===== config.mk =====
export PLATFORM = asap7
export DESIGN_NAME = apb_slave_mem
export DESIGN_NICKNAME = d
export VERILOG_FILES = /design/src/rtl/apb_slave_pkg.sv /design/src/rtl/apb_slave_regbank.sv /design/src/rtl/apb_slave_mem.sv
export SDC_FILE = /design/constraint.sdc
export NUM_CORES = 1
export LEC_CHECK = 0
export ABC_CLOCK_PERIOD_IN_PS = 230
export BUFFER_PORTS_ARGS = -buffer_cell BUFx2_ASAP7_75t_R
export CAP_MARGIN = 20
export CORE_UTILIZATION = 37
export CORNER = BC
export DETAILED_ROUTE_END_ITERATION = 6
export GPL_TIMING_DRIVEN = 0
export HOLD_SLACK_MARGIN = 5.0
export PLACE_DENSITY = 0.58
export SYNTH_ARGS = -nofsm -noshare
export SYNTH_HDL_FRONTEND = slang
export SYNTH_SLANG_ARGS = --single-unit

===== constraint.sdc =====
# times in ps, capacitances in fF
create_clock -name i_clk_apb -period 230 [get_ports i_clk_apb]
set_input_delay 23 -clock i_clk_apb [delete_from_list [all_inputs] [get_ports i_clk_apb]]
set_output_delay 23 -clock i_clk_apb [all_outputs]
set_load 0.5 [all_outputs]

===== src/rtl/apb_slave_pkg.sv =====
// Shared types and constants for the APB register-file slave.
package apb_slave_pkg;

   typedef enum logic {
      ST_IDLE   = 1'b0,
      ST_ACCESS = 1'b1
   } apb_state_e;

   localparam logic [31:0] ID_VALUE = 32'hA9B0_0001;

   localparam int DEF_DATA_WIDTH  = 32;
   localparam int DEF_ADDR_WIDTH  = 32;
   localparam int DEF_DEPTH       = 16;
   localparam int DEF_WAIT_STATES = 2;

   // Wait counter covers WAIT_STATES up to 15.
   localparam int CNT_W = 4;

endpackage


===== src/rtl/apb_slave_regbank.sv =====
// Register storage: one synchronous write port, one asynchronous read port.
module apb_slave_regbank
   import apb_slave_pkg::*;
#(
   parameter int DATA_WIDTH = DEF_DATA_WIDTH,
   parameter int DEPTH      = DEF_DEPTH,
   parameter int IDX_W      = $clog2(DEF_DEPTH)
) (
   input  logic                  i_clk_apb,
   input  logic                  i_rst_apb,
   input  logic                  i_we,
   input  logic [IDX_W-1:0]      i_waddr,
   input  logic [DATA_WIDTH-1:0] i_wdata,
   input  logic [IDX_W-1:0]      i_raddr,
   output logic [DATA_WIDTH-1:0] o_rdata
);

   logic [DATA_WIDTH-1:0] reg_vec [DEPTH];

   generate
      for (genvar gi = 0; gi < DEPTH; gi++) begin : g_reg
         logic [DATA_WIDTH-1:0] reg_q;

         always_ff @(posedge i_clk_apb) begin
            if (i_rst_apb) begin
               reg_q <= '0;
            end else if (i_we && (i_waddr == IDX_W'(gi))) begin
               reg_q <= i_wdata;
            end
         end

         assign reg_vec[gi] = reg_q;
      end
   endgenerate

   assign o_rdata = reg_vec[i_raddr];

endmodule


===== src/rtl/apb_slave_mem.sv =====
// APB slave exposing DEPTH 32-bit registers with a fixed number of wait states;
// register 0 is a read-only ID word.
module apb_slave_mem
   import apb_slave_pkg::*;
#(
   parameter int DATA_WIDTH  = DEF_DATA_WIDTH,
   parameter int ADDR_WIDTH  = DEF_ADDR_WIDTH,
   parameter int DEPTH       = DEF_DEPTH,
   parameter int WAIT_STATES = DEF_WAIT_STATES
) (
   input  logic                  i_clk_apb,
   input  logic                  i_rst_apb,
   input  logic                  i_psel,
   input  logic                  i_penable,
   input  logic                  i_pwrite,
   input  logic [ADDR_WIDTH-1:0] i_paddr,
   input  logic [DATA_WIDTH-1:0] i_pwdata,
   output logic [DATA_WIDTH-1:0] o_prdata,
   output logic                  o_pready,
   output logic                  o_pslverr
);

   localparam int IDX_W = $clog2(DEPTH);

   apb_state_e            state_q, state_d;
   logic [CNT_W-1:0]      cnt_q, cnt_d;
   logic [IDX_W-1:0]      idx_q, idx_d;
   logic                  write_q, write_d;
   logic [DATA_WIDTH-1:0] wdata_q, wdata_d;
   logic                  err_q, err_d;

   logic                  setup;
   logic                  addr_err;
   logic                  ready;
   logic                  wr_en;
   logic [DATA_WIDTH-1:0] bank_rdata;
   logic [DATA_WIDTH-1:0] rd_word;

   assign setup = i_psel && !i_penable;

   // Misaligned, beyond the register window, or a write to the ID register.
   assign addr_err = (i_paddr[1:0] != 2'b00)
                  || (|i_paddr[ADDR_WIDTH-1:IDX_W+2])
                  || (i_pwrite && (i_paddr[IDX_W+1:2] == '0));

   assign ready = (state_q == ST_ACCESS) && (cnt_q == CNT_W'(WAIT_STATES));

   always_comb begin
      state_d = state_q;
      cnt_d   = cnt_q;
      idx_d   = idx_q;
      write_d = write_q;
      wdata_d = wdata_q;
      err_d   = err_q;
      wr_en   = 1'b0;
      case (state_q)
         ST_IDLE: begin
            if (setup) begin
               state_d = ST_ACCESS;
               cnt_d   = '0;
               idx_d   = i_paddr[IDX_W+1:2];
               write_d = i_pwrite;
               wdata_d = i_pwdata;
               err_d   = addr_err;
            end
         end
         ST_ACCESS: begin
            if (!i_psel) begin
               state_d = ST_IDLE;
               cnt_d   = '0;
            end else if (i_penable) begin
               if (ready) begin
                  state_d = ST_IDLE;
                  cnt_d   = '0;
                  wr_en   = write_q && !err_q;
               end else begin
                  cnt_d = cnt_q + 1'b1;
               end
            end
         end
         default: begin
            state_d = ST_IDLE;
            cnt_d   = '0;
         end
      endcase
   end

   always_ff @(posedge i_clk_apb) begin
      if (i_rst_apb) begin
         state_q <= ST_IDLE;
         cnt_q   <= '0;
         idx_q   <= '0;
         write_q <= 1'b0;
         wdata_q <= '0;
         err_q   <= 1'b0;
      end else begin
         state_q <= state_d;
         cnt_q   <= cnt_d;
         idx_q   <= idx_d;
         write_q <= write_d;
         wdata_q <= wdata_d;
         err_q   <= err_d;
      end
   end

   apb_slave_regbank #(
      .DATA_WIDTH (DATA_WIDTH),
      .DEPTH      (DEPTH),
      .IDX_W      (IDX_W)
   ) u_regbank (
      .i_clk_apb (i_clk_apb),
      .i_rst_apb (i_rst_apb),
      .i_we      (wr_en),
      .i_waddr   (idx_q),
      .i_wdata   (wdata_q),
      .i_raddr   (idx_q),
      .o_rdata   (bank_rdata)
   );

   assign rd_word   = (idx_q == '0) ? DATA_WIDTH'(ID_VALUE) : bank_rdata;

   // All three outputs are decoded from registered state only.
   assign o_pready  = ready;
   assign o_pslverr = ready && err_q;
   assign o_prdata  = (ready && !write_q && !err_q) ? rd_word : '0;

endmodule


==> results of run 1 <==
[repair_timing]
item,in CTS,in global routing
gates cloned,35,15
resized for setup,467,157
setup endpoints to repair,535,536
setup buffers,60,20
endpoints found under the hold margin,48,2
hold buffers,182,2
pin swaps,112,57
[layer usage]
layer,wire length [µm],vias to the layer above
M5,329,2
M4,1308,207
M2,4615,17530
M1,-,11050
M7,10,-
M3,5994,2231
M6,0,2
[power groups by stage]
stage / clock network (mW) / logic, mW / registers [mW]
after floorplan: 0 / 0.567 / 3.74
after global placement: 0 / 0.756 / 3.74
after detailed placement: 0 / 0.763 / 3.74
after CTS: 2.91 / 0.889 / 3.62
after global routing: 3.01 / 0.936 / 3.61
final: 2.91 / 0.915 / 3.62
[synthesized netlist by cell type (2+ instances only)]
library cell          number  area share [%]
AOI21x1_ASAP7_75t_R        9            0.27
OA21x2_ASAP7_75t_R        13            0.35
BUFx3_ASAP7_75t_R         43            0.98
OR2x2_ASAP7_75t_R          3           0.068
NAND2x1_ASAP7_75t_R      781              18
AND3x1_ASAP7_75t_R        37            0.84
BUFx6f_ASAP7_75t_R        10            0.38
AND5x1_ASAP7_75t_R         6            0.18
BUFx2_ASAP7_75t_R        237             4.5
OAI21x1_ASAP7_75t_R        5            0.15
OR5x1_ASAP7_75t_R         15            0.46
AOI211x1_ASAP7_75t_R       5            0.23
INVx1_ASAP7_75t_R        284             3.2
AO221x1_ASAP7_75t_R        2           0.076
NOR2x1_ASAP7_75t_R         5            0.11
BUFx4f_ASAP7_75t_R        10            0.30
OR4x1_ASAP7_75t_R         13            0.35
OR3x1_ASAP7_75t_R         20            0.46
OA211x2_ASAP7_75t_R      778              24
BUFx12f_ASAP7_75t_R       18             1.2
AND4x1_ASAP7_75t_R         5            0.13
AO21x1_ASAP7_75t_R        13            0.30
AND2x2_ASAP7_75t_R        19            0.43
OA33x2_ASAP7_75t_R        48             1.8
DFFHQNx1_ASAP7_75t_R     547              42
[registers in the layout (all words and copies together) (netlist names)]
register           flops
state_q                1
u_regbank.g.reg_q    504
write_q                1
err_q                  1
wdata_q               32
cnt_q                  4
idx_q                  4
[final cells by class]
class                   instances  area share, %
multi-input cells            1783          41.41
flip-flops and latches        547          34.55
repair buffers                409          8.650
plain buffers                 311          7.955
inverters                     284          2.699
clock buffers                  41          2.582
well taps                     298          1.881
clock inverters                12         0.2746
[kinds of logic (layout without fill, tap and decap cells)]
family          count (synthesis)  in the layout  share of synthesized area (%)
compound gates                873            873                          26.81
flops                         547            547                          41.52
simple gates                  908            908                          20.96
buf+inv                       602           1057                          10.62
xor+xnor                        2              2                        0.08350
[worst paths after layout]
check	slack, ps	startpoint	to
setup / recovery	-97	idx_q[1]$_SDFFE_PP0P_	o_prdata[12]
hold / removal	9	i_pwdata[26]	wdata_q[26]$_SDFFE_PP0P_
setup reg to reg	-48	cnt_q[2]$_SDFFE_PP0P_	u_regbank.g_reg[4].reg_q[29]$_SDFFE_PP0P_
hold reg to reg	41	u_regbank.g_reg[6].reg_q[30]$_SDFFE_PP0P_	u_regbank.g_reg[6].reg_q[30]$_SDFFE_PP0P_
[critical path, stage by stage (launching register included)]
cell and delay (ps):
DFFHQNx1_ASAP7_75t_R 41, BUFx6f_ASAP7_75t_R 18, BUFx4f_ASAP7_75t_R 25, BUFx3_ASAP7_75t_R 30, NAND2x1_ASAP7_75t_R 8, OA211x2_ASAP7_75t_R 27, OA33x2_ASAP7_75t_R 27, AND3x4_ASAP7_75t_R 23
BUFx6f_ASAP7_75t_R 12
[cell usage in the layout (no fill, tap or decap), types with 4 or more instances in the layout]
cell,netlist,final
OA211x2_ASAP7_75t_R,778,778
BUFx6f_ASAP7_75t_R,10,101
AND3x1_ASAP7_75t_R,37,24
AOI211x1_ASAP7_75t_R,5,5
OR5x1_ASAP7_75t_R,15,15
INVx3_ASAP7_75t_R,0,4
DFFHQNx1_ASAP7_75t_R,547,543
AND3x2_ASAP7_75t_R,0,12
AO21x1_ASAP7_75t_R,13,13
NOR2x1_ASAP7_75t_R,5,5
BUFx16f_ASAP7_75t_R,0,26
AND5x1_ASAP7_75t_R,6,5
OR3x1_ASAP7_75t_R,20,20
BUFx4f_ASAP7_75t_R,10,28
OR4x1_ASAP7_75t_R,13,12
OA21x2_ASAP7_75t_R,13,13
OA33x2_ASAP7_75t_R,48,48
NAND2x2_ASAP7_75t_R,1,120
BUFx24_ASAP7_75t_R,0,5
AND4x1_ASAP7_75t_R,5,5
DFFHQNx2_ASAP7_75t_R,0,4
BUFx2_ASAP7_75t_R,237,423
BUFx3_ASAP7_75t_R,43,97
OAI21x1_ASAP7_75t_R,5,5
NAND2x1_ASAP7_75t_R,781,662
AND2x2_ASAP7_75t_R,19,19
AOI21x1_ASAP7_75t_R,9,9
INVx1_ASAP7_75t_R,284,281
BUFx12f_ASAP7_75t_R,18,75
==> results.txt, run 1 <==
- Run status: finished with violations
* Violated checks: negative setup slack
- The analysis attributes to net switching a power of 1.901 mW.
* Reg area: 159.6 µm²
- Max-cap violations in this run came to 0.
* Wire length per cell: 3.326 µm
- In this run the core area contains 119 standard-cell rows.
* Hpwl dp: 9178 µm
- Share of synthesized flip-flops with an asynchronous set or reset: 0%
- Once placement finished, the instance area stood at 400.2 µm².
- Setup repair after global routing could not meet its margin everywhere.
- Registers are responsible for 48.6% of the overall power.
- The net count of the finished layout is 3434.
- Global-route M3 utilization: 24.69%
- In the synthesized netlist the dominant register cell turns out to be DFFHQNx1_ASAP7_75t_R.
* Clock input transition at the sequential cells of the worst setup and hold paths: 17 ps
- Maximum number of pins on one net before global-route repair: 27
- Finished Layout Cells: 3685
- The cell count after synthesis came out at 2932.
- Internal power comes to 5.543 mW.
- The finished cells cover 461.9 µm².
- The pre-antenna-repair detailed-routing pass consisted of 4 iterations.
* Post-synthesis average cell area: 0.1310 µm²
- Along the worst path, the maximum fanout reaches 10.
- The final-report hold violation count is 0.
- All-Layer GR Usage: 11.78%
* Number of input and output port buffers inserted: 101
- Number of DRC violations after detailed routing: 0
* Setup violators final: 534
- For this run, the number of Yosys warnings is 1.
- The area growth from synthesis to layout is 20.23%.
- GRT M2 Usage: 27.92%
* Period utilisation layout: 142.1%
- In this run the remaining antenna-violating nets after routing total 0.
- The number of nets handed over by synthesis was 3001.
- Overall overflow remaining after global route: 0
- In this run switching power makes up 25.54% of total power.
* Clock insertion delay at the later pin of the skew report: 83 ps
- Final hold analysis gives a worst-case slack of 8.711 ps.
- The clock net in this run drives a total of 547 sinks.
- The clock network burns 39.1% of the power.
- Relative contribution of combinational cells to total power: 12.3%
- Area inside the core boundary: 1034 µm²
- Detailed routing inserted a total of 31020 vias.
- Counting distinct cell types in the post-synthesis netlist gives 31.
* Multi-input combinational cell area: 191.3 µm²
* # IOs: 103
- Setup slack at placement: -45.07 ps
- Routed wire length: 12260 µm
- Share of final-layout standard cells stronger than drive strength 1: 52.55%
- Counting cells, the worst reg-to-reg path comes to 11.
- Setup slack after layout: -96.84 ps
- Shortest clock period the worst path allows after layout: 326.8 ps
* Die Wd: 34.22 µm
- Violation count after the first detailed-routing iteration: 931
- Global-route M4 utilization: 2.386%
- Category of the most critical setup path: register to output port
- Buffers from clock root to sink, at most: 3
- Headroom to the max-slew limit came out at 78.32%.
* TritonCTS clock tree: built
- Number of fill cells: 5059
- STA classifies the critical path startpoint as a register.
- Via-to-Cell Ratio: 8.417
- After synthesis the netlist holds a flip-flop and latch count of 547.
- TritonCTS buffer count: 29
- Utilization after layout: 44.66%
- Counting tap cells, the placed design contains a total of 3331 instances.
* Highest ir drop seen on vdd: 8.877 mV
- The number of global-route vias before repair was 26570.
- At the worst endpoint, the arrival time is 304 ps.
* Total power of the final layout: 7.445 mW
* CTS H-Tree Depth: 1
- Layer carrying the most global-route usage: M2
- ANT cells: 0
- In this run the vertical extent of the chip is 34.22 µm.
* GPL Wtd Cong: 0.6237
- The path class of the tightest hold or removal check is primary input to register.
- Floorplan die area: 1171 µm²
* Root Buffer: BUFx8_ASAP7_75t_R
- Along the worst hold path, the cell count comes to 6.
- Total power density per cell area: 16120 nW/µm²
- Global-route wire length before repair: 16850 µm
- Slew @ Worst Pin: 69.37 ps
* Data required time of the worst path: 207 ps
- Kind of capture point of the worst setup path: output port
* Effective utilization at floorplan: 37.15%
* Post-synth design cell area: 384.2 µm²
- Across the routed clock network, the largest skew measured is 11.15 ps.
- Fin Setup TNS: -17479 ps
* Maximum clock frequency: 3060 MHz
* Sequential-to-total area share from yosys stat: 41.52%
- Lkg Pwr: 368.7 nW
- The count of pins over their slew limit was 0.
(Power assumes the default switching activity.)
==> run 2: changes to the inputs <==
ABC_AREA = 1   (was not set)
CTS_BUF_LIST = BUFx2_ASAP7_75t_R BUFx4_ASAP7_75t_R BUFx8_ASAP7_75t_R   (was not set)
CTS_CLUSTER_DIAMETER = 15   (was not set)
==> results.txt, run 2 <==
- The flow ran to the end, but the final reports show violations.
* Violated checks: negative setup slack
* CTS sink count: 552 (+0.91%)
- Period utilisation layout: 136.2% (-5.9 points)
- Kind of path behind the tightest hold check: primary input to register
* Most frequent standard cell in the layout excluding fill and tap cells: AOI21x1_ASAP7_75t_R
* Total power of the final layout: 7.984 mW (+7.2%)
- Crit-path max FO: 5 (-5)
* Sort of element at the start of the critical path: register
- The root buffer cell chosen for the clock tree is BUFx8_ASAP7_75t_R.
- The insertion delay to the later sink of the worst-skew pair came to 72 ps (-11 ps).
* Post-synthesis to final-layout area growth: 13.38%
* Register name with the most flops: u_regbank.g.reg_q
- The total standard cell area after synthesis was 499.4 µm² (+30%).
* Shortest clock period the worst path allows after layout: 313.3 ps (-13.55 ps)
- The fraction of layout cells with a size suffix above 1 came to 22.44% (-30 points).
- Synth top area cells: DFFHQNx1_ASAP7_75t_R (32%), AOI21x1_ASAP7_75t_R (16%), NAND3x1_ASAP7_75t_R (16%)
- Hpwl dp: 11810 µm (+29%)
* Maximum clock frequency: 3192 MHz (+4.3%)
- The final standard cell utilization of the core is 42.36% (-2.3 points).
- Hold-critical path endpoint: wdata_q[0]$_SDFFE_PP0P_
* Die Y-Extent: 38.74 µm (+13%)
- Via count of the first global-routing pass: 31860 (+20%)
* Number of input and output port buffers inserted: 101 (unchanged)
- The largest registers in the layout are u_regbank.g.reg_q x509, wdata_q x32.
* Floorplan die area: 1501 µm² (+28%)
- The residual overflow from global routing is 0 (unchanged).
- Count of antenna-violating nets left after detailed routing: 0 (unchanged)
- Tightest slew margin relative to the limit: 59.24% (-19 points)
* Global-route wire length before repair: 22200 µm (+32%)
- Start point of the worst hold path: i_pwdata[0]
- Maximum number of pins on one net before global-route repair: 11 (-59%)
- Worst hold path depth: 6 (unchanged)
- Kind of capture point of the worst setup path: output port
* Arrival time at the worst endpoint: 290 ps (-14 ps)
- Count of mapped cells out of synthesis: 3758 (+28%)
* Commonest cells after routing, fill and taps aside: AOI21x1_ASAP7_75t_R (672), INVx1_ASAP7_75t_R (561), DFFHQNx1_ASAP7_75t_R (548)
- The number of clock buffers inserted by TritonCTS came to 71 (+140%).
- The area used by sequential logic in the layout was 161.0 µm² (+0.91%).
* Yosys warning total: 1 (unchanged)
- Effective utilization at floorplan: 37.36% (+0.21 points)
* Via-to-Cell Ratio: 8.259 (-1.9%)
- Data required time of the worst path: 207 ps (about the same)
- The iteration count of the initial detailed-routing pass is 4 (unchanged).
- The share of the synthesized area in the top cell type is 32.23% (-9.3 points).
* Dominant register cell in the synthesized netlist: DFFHQNx1_ASAP7_75t_R
- Cell type with the highest aggregate area in the netlist: DFFHQNx1_ASAP7_75t_R
- Clk_skew: 5.126 ps (-6.028 ps)
- The number of inserted filler cells in the final layout is 6616 (+31%).
- The total leakage power is 381.0 nW (+3.3%).
- The placeable core area is 1336 µm² (+29%).
* Crit path max-delay family: buffers and inverters
* Slew @ Worst Pin: 130.4 ps (+61.06 ps)
- Among all stages on the critical path, the largest delay is contributed by DFFHQNx2_ASAP7_75t_R.
- The register-to-register setup slack is -29 ps (+19 ps).
* Cell chain of the critical path: BUFx6f > NOR2x2 > BUFx6f > BUFx12f > BUFx12f > AOI22x1 > AOI21x1 > NOR2x1 > AOI21x1 > BUFx3
* Highest ir drop seen on vdd: 5.222 mV (-41%)
- Fin Setup TNS: -4787 ps (+12692 ps)
* Wire length per cell: 3.614 µm (+8.7%)
* All-Layer GR Usage: 12.77% (+0.99 points)
- The clock transition at the registers of the reported paths is 11 ps (-6 ps).
- Most common library cells after synthesis: AOI21x1_ASAP7_75t_R (672), INVx1_ASAP7_75t_R (567), DFFHQNx1_ASAP7_75t_R (552)
- The area of the multi-input gates was 282.3 µm² (+48%).
- The number of cells traversed by the worst register-to-register path was 11 (unchanged).
* Reg2Reg Capture Point: u_regbank.g_reg[11].reg_q[13]$_SDFFE_PP0P_
- Among all cell types in the netlist, the one instantiated most often is AOI21x1_ASAP7_75t_R.
- GPL Wtd Cong: 0.6098 (-2.2%)
- The number of nets produced by synthesis was 3827 (+28%).
* Crit-path max cell delay: 50 ps (+9 ps)
* Setup slack at placement: -73.48 ps (-28.41 ps)
- The number of endpoints failing setup at the final stage was 192 (-64%).
- The share of async-settable or async-resettable flops after synthesis came to 0% (unchanged).
* Total of max-cap violations: 0 (unchanged)
- The synthesized area divided by synthesized cell count came to 0.1329 µm² (+1.4%).
- The worst-case setup margin in the final layout was -83.29 ps (+13.55 ps).
- TritonCTS built the clock tree.
- By startpoint and endpoint, the worst setup path is classified as register to output port.
- WP buf/inv: 5 (+1)
- Buffers from clock root to sink, at most: 3 (unchanged)
* Synth unique cells: 32 (+3.2%)
* Pins Over Slew Limit: 0 (unchanged)
* Routed wire length: 16360 µm (+33%)
- Number of flip-flops under the largest register name: 509 (+0.99%)
- R2r startpoint: idx_q[1]$_SDFFE_PP0P_
* Fin nets: 4223 (+23%)
* CTS H-Tree Depth: 3 (+2)
- The number of DRC violations after detailed-routing iteration 0 was 503 (-46%).
* Total power density per cell area: 14100 nW/µm² (-13%)
* RSZ-0062 raised after global routing: true
* Number of vias in the routed layout: 37390 (+21%)
* Number of DRC violations after detailed routing: 0 (unchanged)
- ANT cells: 0 (unchanged)
* # IOs: 103 (unchanged)
* Total of flip-flops plus latches after synthesis: 552 (+0.91%)
* Sequential-to-total area share from yosys stat: 32.23% (-9.3 points)
* Final Hold Violating Endpoints: 0 (unchanged)
- Count of standard-cell rows: 135 (+13%)
- The die boundary width was 38.74 µm (+13%).
-- run 2: cell types whose count changed after synthesis, sizes merged, moves of 133 or more --
cell / previous run / this run
NOR2: 5 / 138
OAI21: 5 / 518
NAND3: 1 / 485
AOI21: 9 / 672
INV: 284 / 573
OA211: 778 / 0
AOI22: 0 / 209
NAND2: 782 / 96
-- run 2: worst reg2reg max path: cells and delay by family (launching register included) --
kind                   cells  stage delay (ps)
DFF                        1               50
and+or+nand+nor            3               35
buffers and inverters      7              150
AOI/OAI and AO/OA          1               11
-- run 2: area by class of cell --
class                   count  area share [%]
flip-flops and latches    552           28.44
clock buffers             108           2.869
well taps                 338           1.741
multi-input cells        2239           49.86
repair buffers            326           5.063
inverters                 573           4.465
plain buffers             391           7.563
-- run 2: kinds of logic (layout without fill, tap and decap cells) --
group	after synthesis	in the layout	share of synthesized area [%]
DFF	552	552	32.23
AOI/OAI and AO/OA	1485	1485	35.62
xor gates and xnor gates	2	2	0.06423
buffers and inverters	967	1398	11.40
and+or+nand+nor	752	752	20.68
-- run 2: power by group --
group,switching (mW),total [mW],internal (mW)
combinational,0.879,1.19,0.308
sequential,0.00809,3.66,3.65
clock,1.39,3.14,1.75
-- run 2: stage by stage --
step	hold WS, ps	instances	area (µm²)
after floorplan	26.15	3758	499.4
after global placement	43.21	4197	516.6
after detailed placement	43.50	4197	516.6
after CTS	5.740	4498	557.6
after global routing	9.857	4527	566.2
final	14.43	4527	566.2
-- run 2: how the worst max path moves through the flow --
stage / start / slack [ps] / depth (start not counted) / endpoint
finish: idx_q[1]$_SDFFE_PP0P_ / -83 / 10 / o_prdata[17]
global placement: idx_q[0]$_SDFFE_PP0P_ / -74 / 9 / o_prdata[23]
global route: idx_q[0]$_SDFFE_PP0P_ / -92 / 10 / o_prdata[13]
CTS: idx_q[0]$_SDFFE_PP0P_ / -86 / 9 / o_prdata[19]
detailed placement: idx_q[0]$_SDFFE_PP0P_ / -73 / 9 / o_prdata[23]
floorplan: idx_q[0]$_SDFFE_PP0P_ / 19 / 9 / o_prdata[24]
-- run 2: per-layer routing --
metal	vias to the layer above	routed length (µm)	track usage [%]
M1	13350	-	-
M7	-	2	0
M4	286	1591	3.828
M2	21680	6318	29.64
M3	2074	8110	26.50
M6	2	0	0
M5	2	340	2.002
-- run 2: repair_timing --
item / 4_1_cts / 5_1_grt
hold endpoints to repair: 43 / 0
hold buffers: 146 / 0
endpoints found under the setup margin: 425 / 475
resized for setup: 305 / 147
gates cloned: 8 / 9
setup buffers: 40 / 22
pin swaps: 51 / 65
==> run 3: changes to the inputs <==
ABC_CLOCK_PERIOD_IN_PS = 330   (was 230)
PLACE_DENSITY = 0.56   (was 0.58)
clock period = 330 ps   (was 230 ps; I/O delays follow)
==> results.txt, run 3 (synthesized netlist as in run 2, its figures left out) <==
- Utilization after layout: 41.11% (-1.3 points)
* Post-synthesis to final-layout area growth: 10.03%
* GPL Wtd Cong: 0.6098 (unchanged)
* Fin nets: 4147 (-1.8%)
- RSZ-0062 raised after global routing: true
- The die area was 1501 µm² (unchanged).
- Regs by FF count: u_regbank.g.reg_q x509, wdata_q x32
- The post-route clock skew was 4.122 ps (-1.004 ps).
- Share of final-layout standard cells stronger than drive strength 1: 20.89% (-1.6 points)
* Highest ir drop seen on vdd: 3.206 mV (-39%)
- In this run the worst hold path is classified as primary input to register.
- Data required time of the worst path: 297 ps (+90 ps)
- Area inside the core boundary: 1336 µm² (unchanged)
- Via-to-Cell Ratio: 8.287 (+0.33%)
* Number of flip-flops under the largest register name: 509 (unchanged)
- Wire length per cell: 3.635 µm (+0.57%)
- Crit-path max FO: 10 (+5)
- Root Buffer: BUFx8_ASAP7_75t_R
- ANT cells: 0 (unchanged)
- Pins Over Slew Limit: 0 (unchanged)
- The number of DRC violations after detailed-routing iteration 0 was 544 (+8.2%).
- The library cell used most frequently in the layout, excluding fill and tap cells, is AOI21x1_ASAP7_75t_R.
* Kind of capture point of the worst setup path: output port
* Tightest slew margin relative to the limit: 60.92% (+1.7 points)
* Period utilisation layout: 99.75%
- The initial core utilization is 37.36% (unchanged).
- Count of antenna-violating nets left after detailed routing: 0 (unchanged)
* Maximum number of pins on one net before global-route repair: 12 (+1)
- The detailed placer's ending HPWL was 11950 µm (+1.2%).
- The insertion delay to the later sink of the worst-skew pair is 71 ps (about the same).
* Start point of the worst hold path: i_pwdata[31]
- Run status: complete, no violations
- The number of clock buffers inserted by TritonCTS came to 70 (-1.4%).
- Lkg Pwr: 353.9 nW (-7.1%)
- Slew @ Worst Pin: 125.1 ps (-5.352 ps)
- Die Wd: 38.74 µm (unchanged)
- Category of the most critical setup path: register to output port
- The depth of the CTS H-tree is 3 (unchanged).
- The hold path depth is 5 (-1).
- R2r startpoint: idx_q[0]$_SDFFE_PP0P_
- The worst setup path is launched from a register.
* Total power density per cell area: 10110 nW/µm² (-28%)
- The residual overflow from global routing was 0 (unchanged).
- Via count of the first global-routing pass: 31190 (-2.1%)
* Worst reg2reg setup slack: 47 ps (+76 ps)
- TritonCTS built the clock tree.
* Shortest clock period the worst path allows after layout: 329.2 ps
- Static timing analysis puts the maximum clock frequency at 3038 MHz.
- Number of DRC violations after detailed routing: 0 (unchanged)
* Number of vias in the routed layout: 36960 (-1.2%)
- Number of input and output port buffers inserted: 101 (unchanged)
* Die Y-Extent: 38.74 µm (unchanged)
- First-pass DRT Iterations: 5 (+1)
* Setup violators final: 0 (-100%)
- The total routing usage reported by global routing came to 12.77% (about the same).
- The total power draw is 5.552 mW (-30%).
- Register name with the most flops: u_regbank.g.reg_q
* Count of cells along the worst register-to-register path: 9 (-2)
- # IOs: 103 (unchanged)
- The worst register-to-register path ends at u_regbank.g_reg[13].reg_q[7]$_SDFFE_PP0P_.
* Clock input transition at the sequential cells of the worst setup and hold paths: 12 ps (about the same)
- The number of inserted filler cells in the final layout was 6652 (+0.54%).
* Buffers from clock root to sink, at most: 3 (unchanged)
- CTS sink count: 552 (unchanged)
* Total of max-cap violations: 0 (unchanged)
- Global-route wire length before repair: 22140 µm (-0.29%)
* Routed wire length: 16210 µm (-0.92%)
- Final Hold Violating Endpoints: 0 (unchanged)
- Arrival time at the worst endpoint: 296 ps (+6 ps)
- Count of standard-cell rows: 135 (unchanged)
- Hold-critical path endpoint: wdata_q[31]$_SDFFE_PP0P_
* Commonest cells after routing, fill and taps aside: AOI21x1_ASAP7_75t_R (672), INVx1_ASAP7_75t_R (564), DFFHQNx1_ASAP7_75t_R (550)
-- run 3: layout make-up --
type	instances	area (µm²)	share of cell area (%)
buffer	391	35.25	6.417
clock buffer	113	16.61	3.022
clock inverter	3	0.1750	0.03184
inverter	573	25.24	4.593
multi-input combinational	2239	281.8	51.28
sequential	552	161.0	29.30
tap	338	9.856	1.794
timing repair buffer	251	19.55	3.559
-- run 3: how the worst max path moves through the flow --
stage	from	endpoint	slack [ps]	cells past startpoint
floorplan	idx_q[0]$_SDFFE_PP0P_	o_prdata[24]	109	9
global placement	idx_q[0]$_SDFFE_PP0P_	o_prdata[1]	13	9
detailed placement	idx_q[0]$_SDFFE_PP0P_	o_prdata[1]	13	9
CTS	idx_q[0]$_SDFFE_PP0P_	o_prdata[14]	-2	10
global route	idx_q[1]$_SDFFE_PP0P_	o_prdata[11]	-9	9
finish	idx_q[0]$_SDFFE_PP0P_	o_prdata[11]	0.8	9
-- run 3: metrics by stage --
step	hold WS [ps]	TNS [ps]	std cells	worst slack, ps	area (µm²)
final	13.12	0	4460	0.8298	549.4
after floorplan	36.15	0	3758	108.7	499.4
after CTS	5.040	-7.654	4448	-2.494	547.4
after detailed placement	44.07	0	4197	13.36	516.6
after global routing	8.369	-91.36	4460	-9.390	549.4
after global placement	43.69	0	4197	13.16	516.6
-- run 3: routing by layer --
layer	GRT usage, %	vias to the layer above	share of wire, %	wire length (µm)
M3	26.21	2023	49	7918
M4	3.307	235	8.5	1380
M5	1.922	2	1.9	305
M1	-	13200	-	-
M2	30.53	21500	41	6604
M6	0	0	0.012	2
M7	0	-	0	0
-- run 3: repair_timing --
item	CTS	global route
setup buffers	25	11
resized for setup	114	34
cloned	4	2
setup endpoints to repair	32	32
hold endpoints to repair	41	0
hold buffers	108	0
pin swaps	15	19
-- run 3: power by group --
| group | internal [mW] | switching [mW] |
|---|---|---|
| logic | 0.182 | 0.602 |
| clock network | 1.24 | 0.981 |
| registers | 2.54 | 0.00628 |
-- run 3: worst max-delay path: stages (launching register included) --
cell and delay (ps):
DFFHQNx2_ASAP7_75t_R 50, BUFx6f_ASAP7_75t_R 20, NOR2x2_ASAP7_75t_R 15, BUFx12f_ASAP7_75t_R 19
BUFx6f_ASAP7_75t_R 23, AOI22x1_ASAP7_75t_R 11, AOI21x1_ASAP7_75t_R 15, NOR2x1_ASAP7_75t_R 19
AOI21x1_ASAP7_75t_R 15, BUFx3_ASAP7_75t_R 15
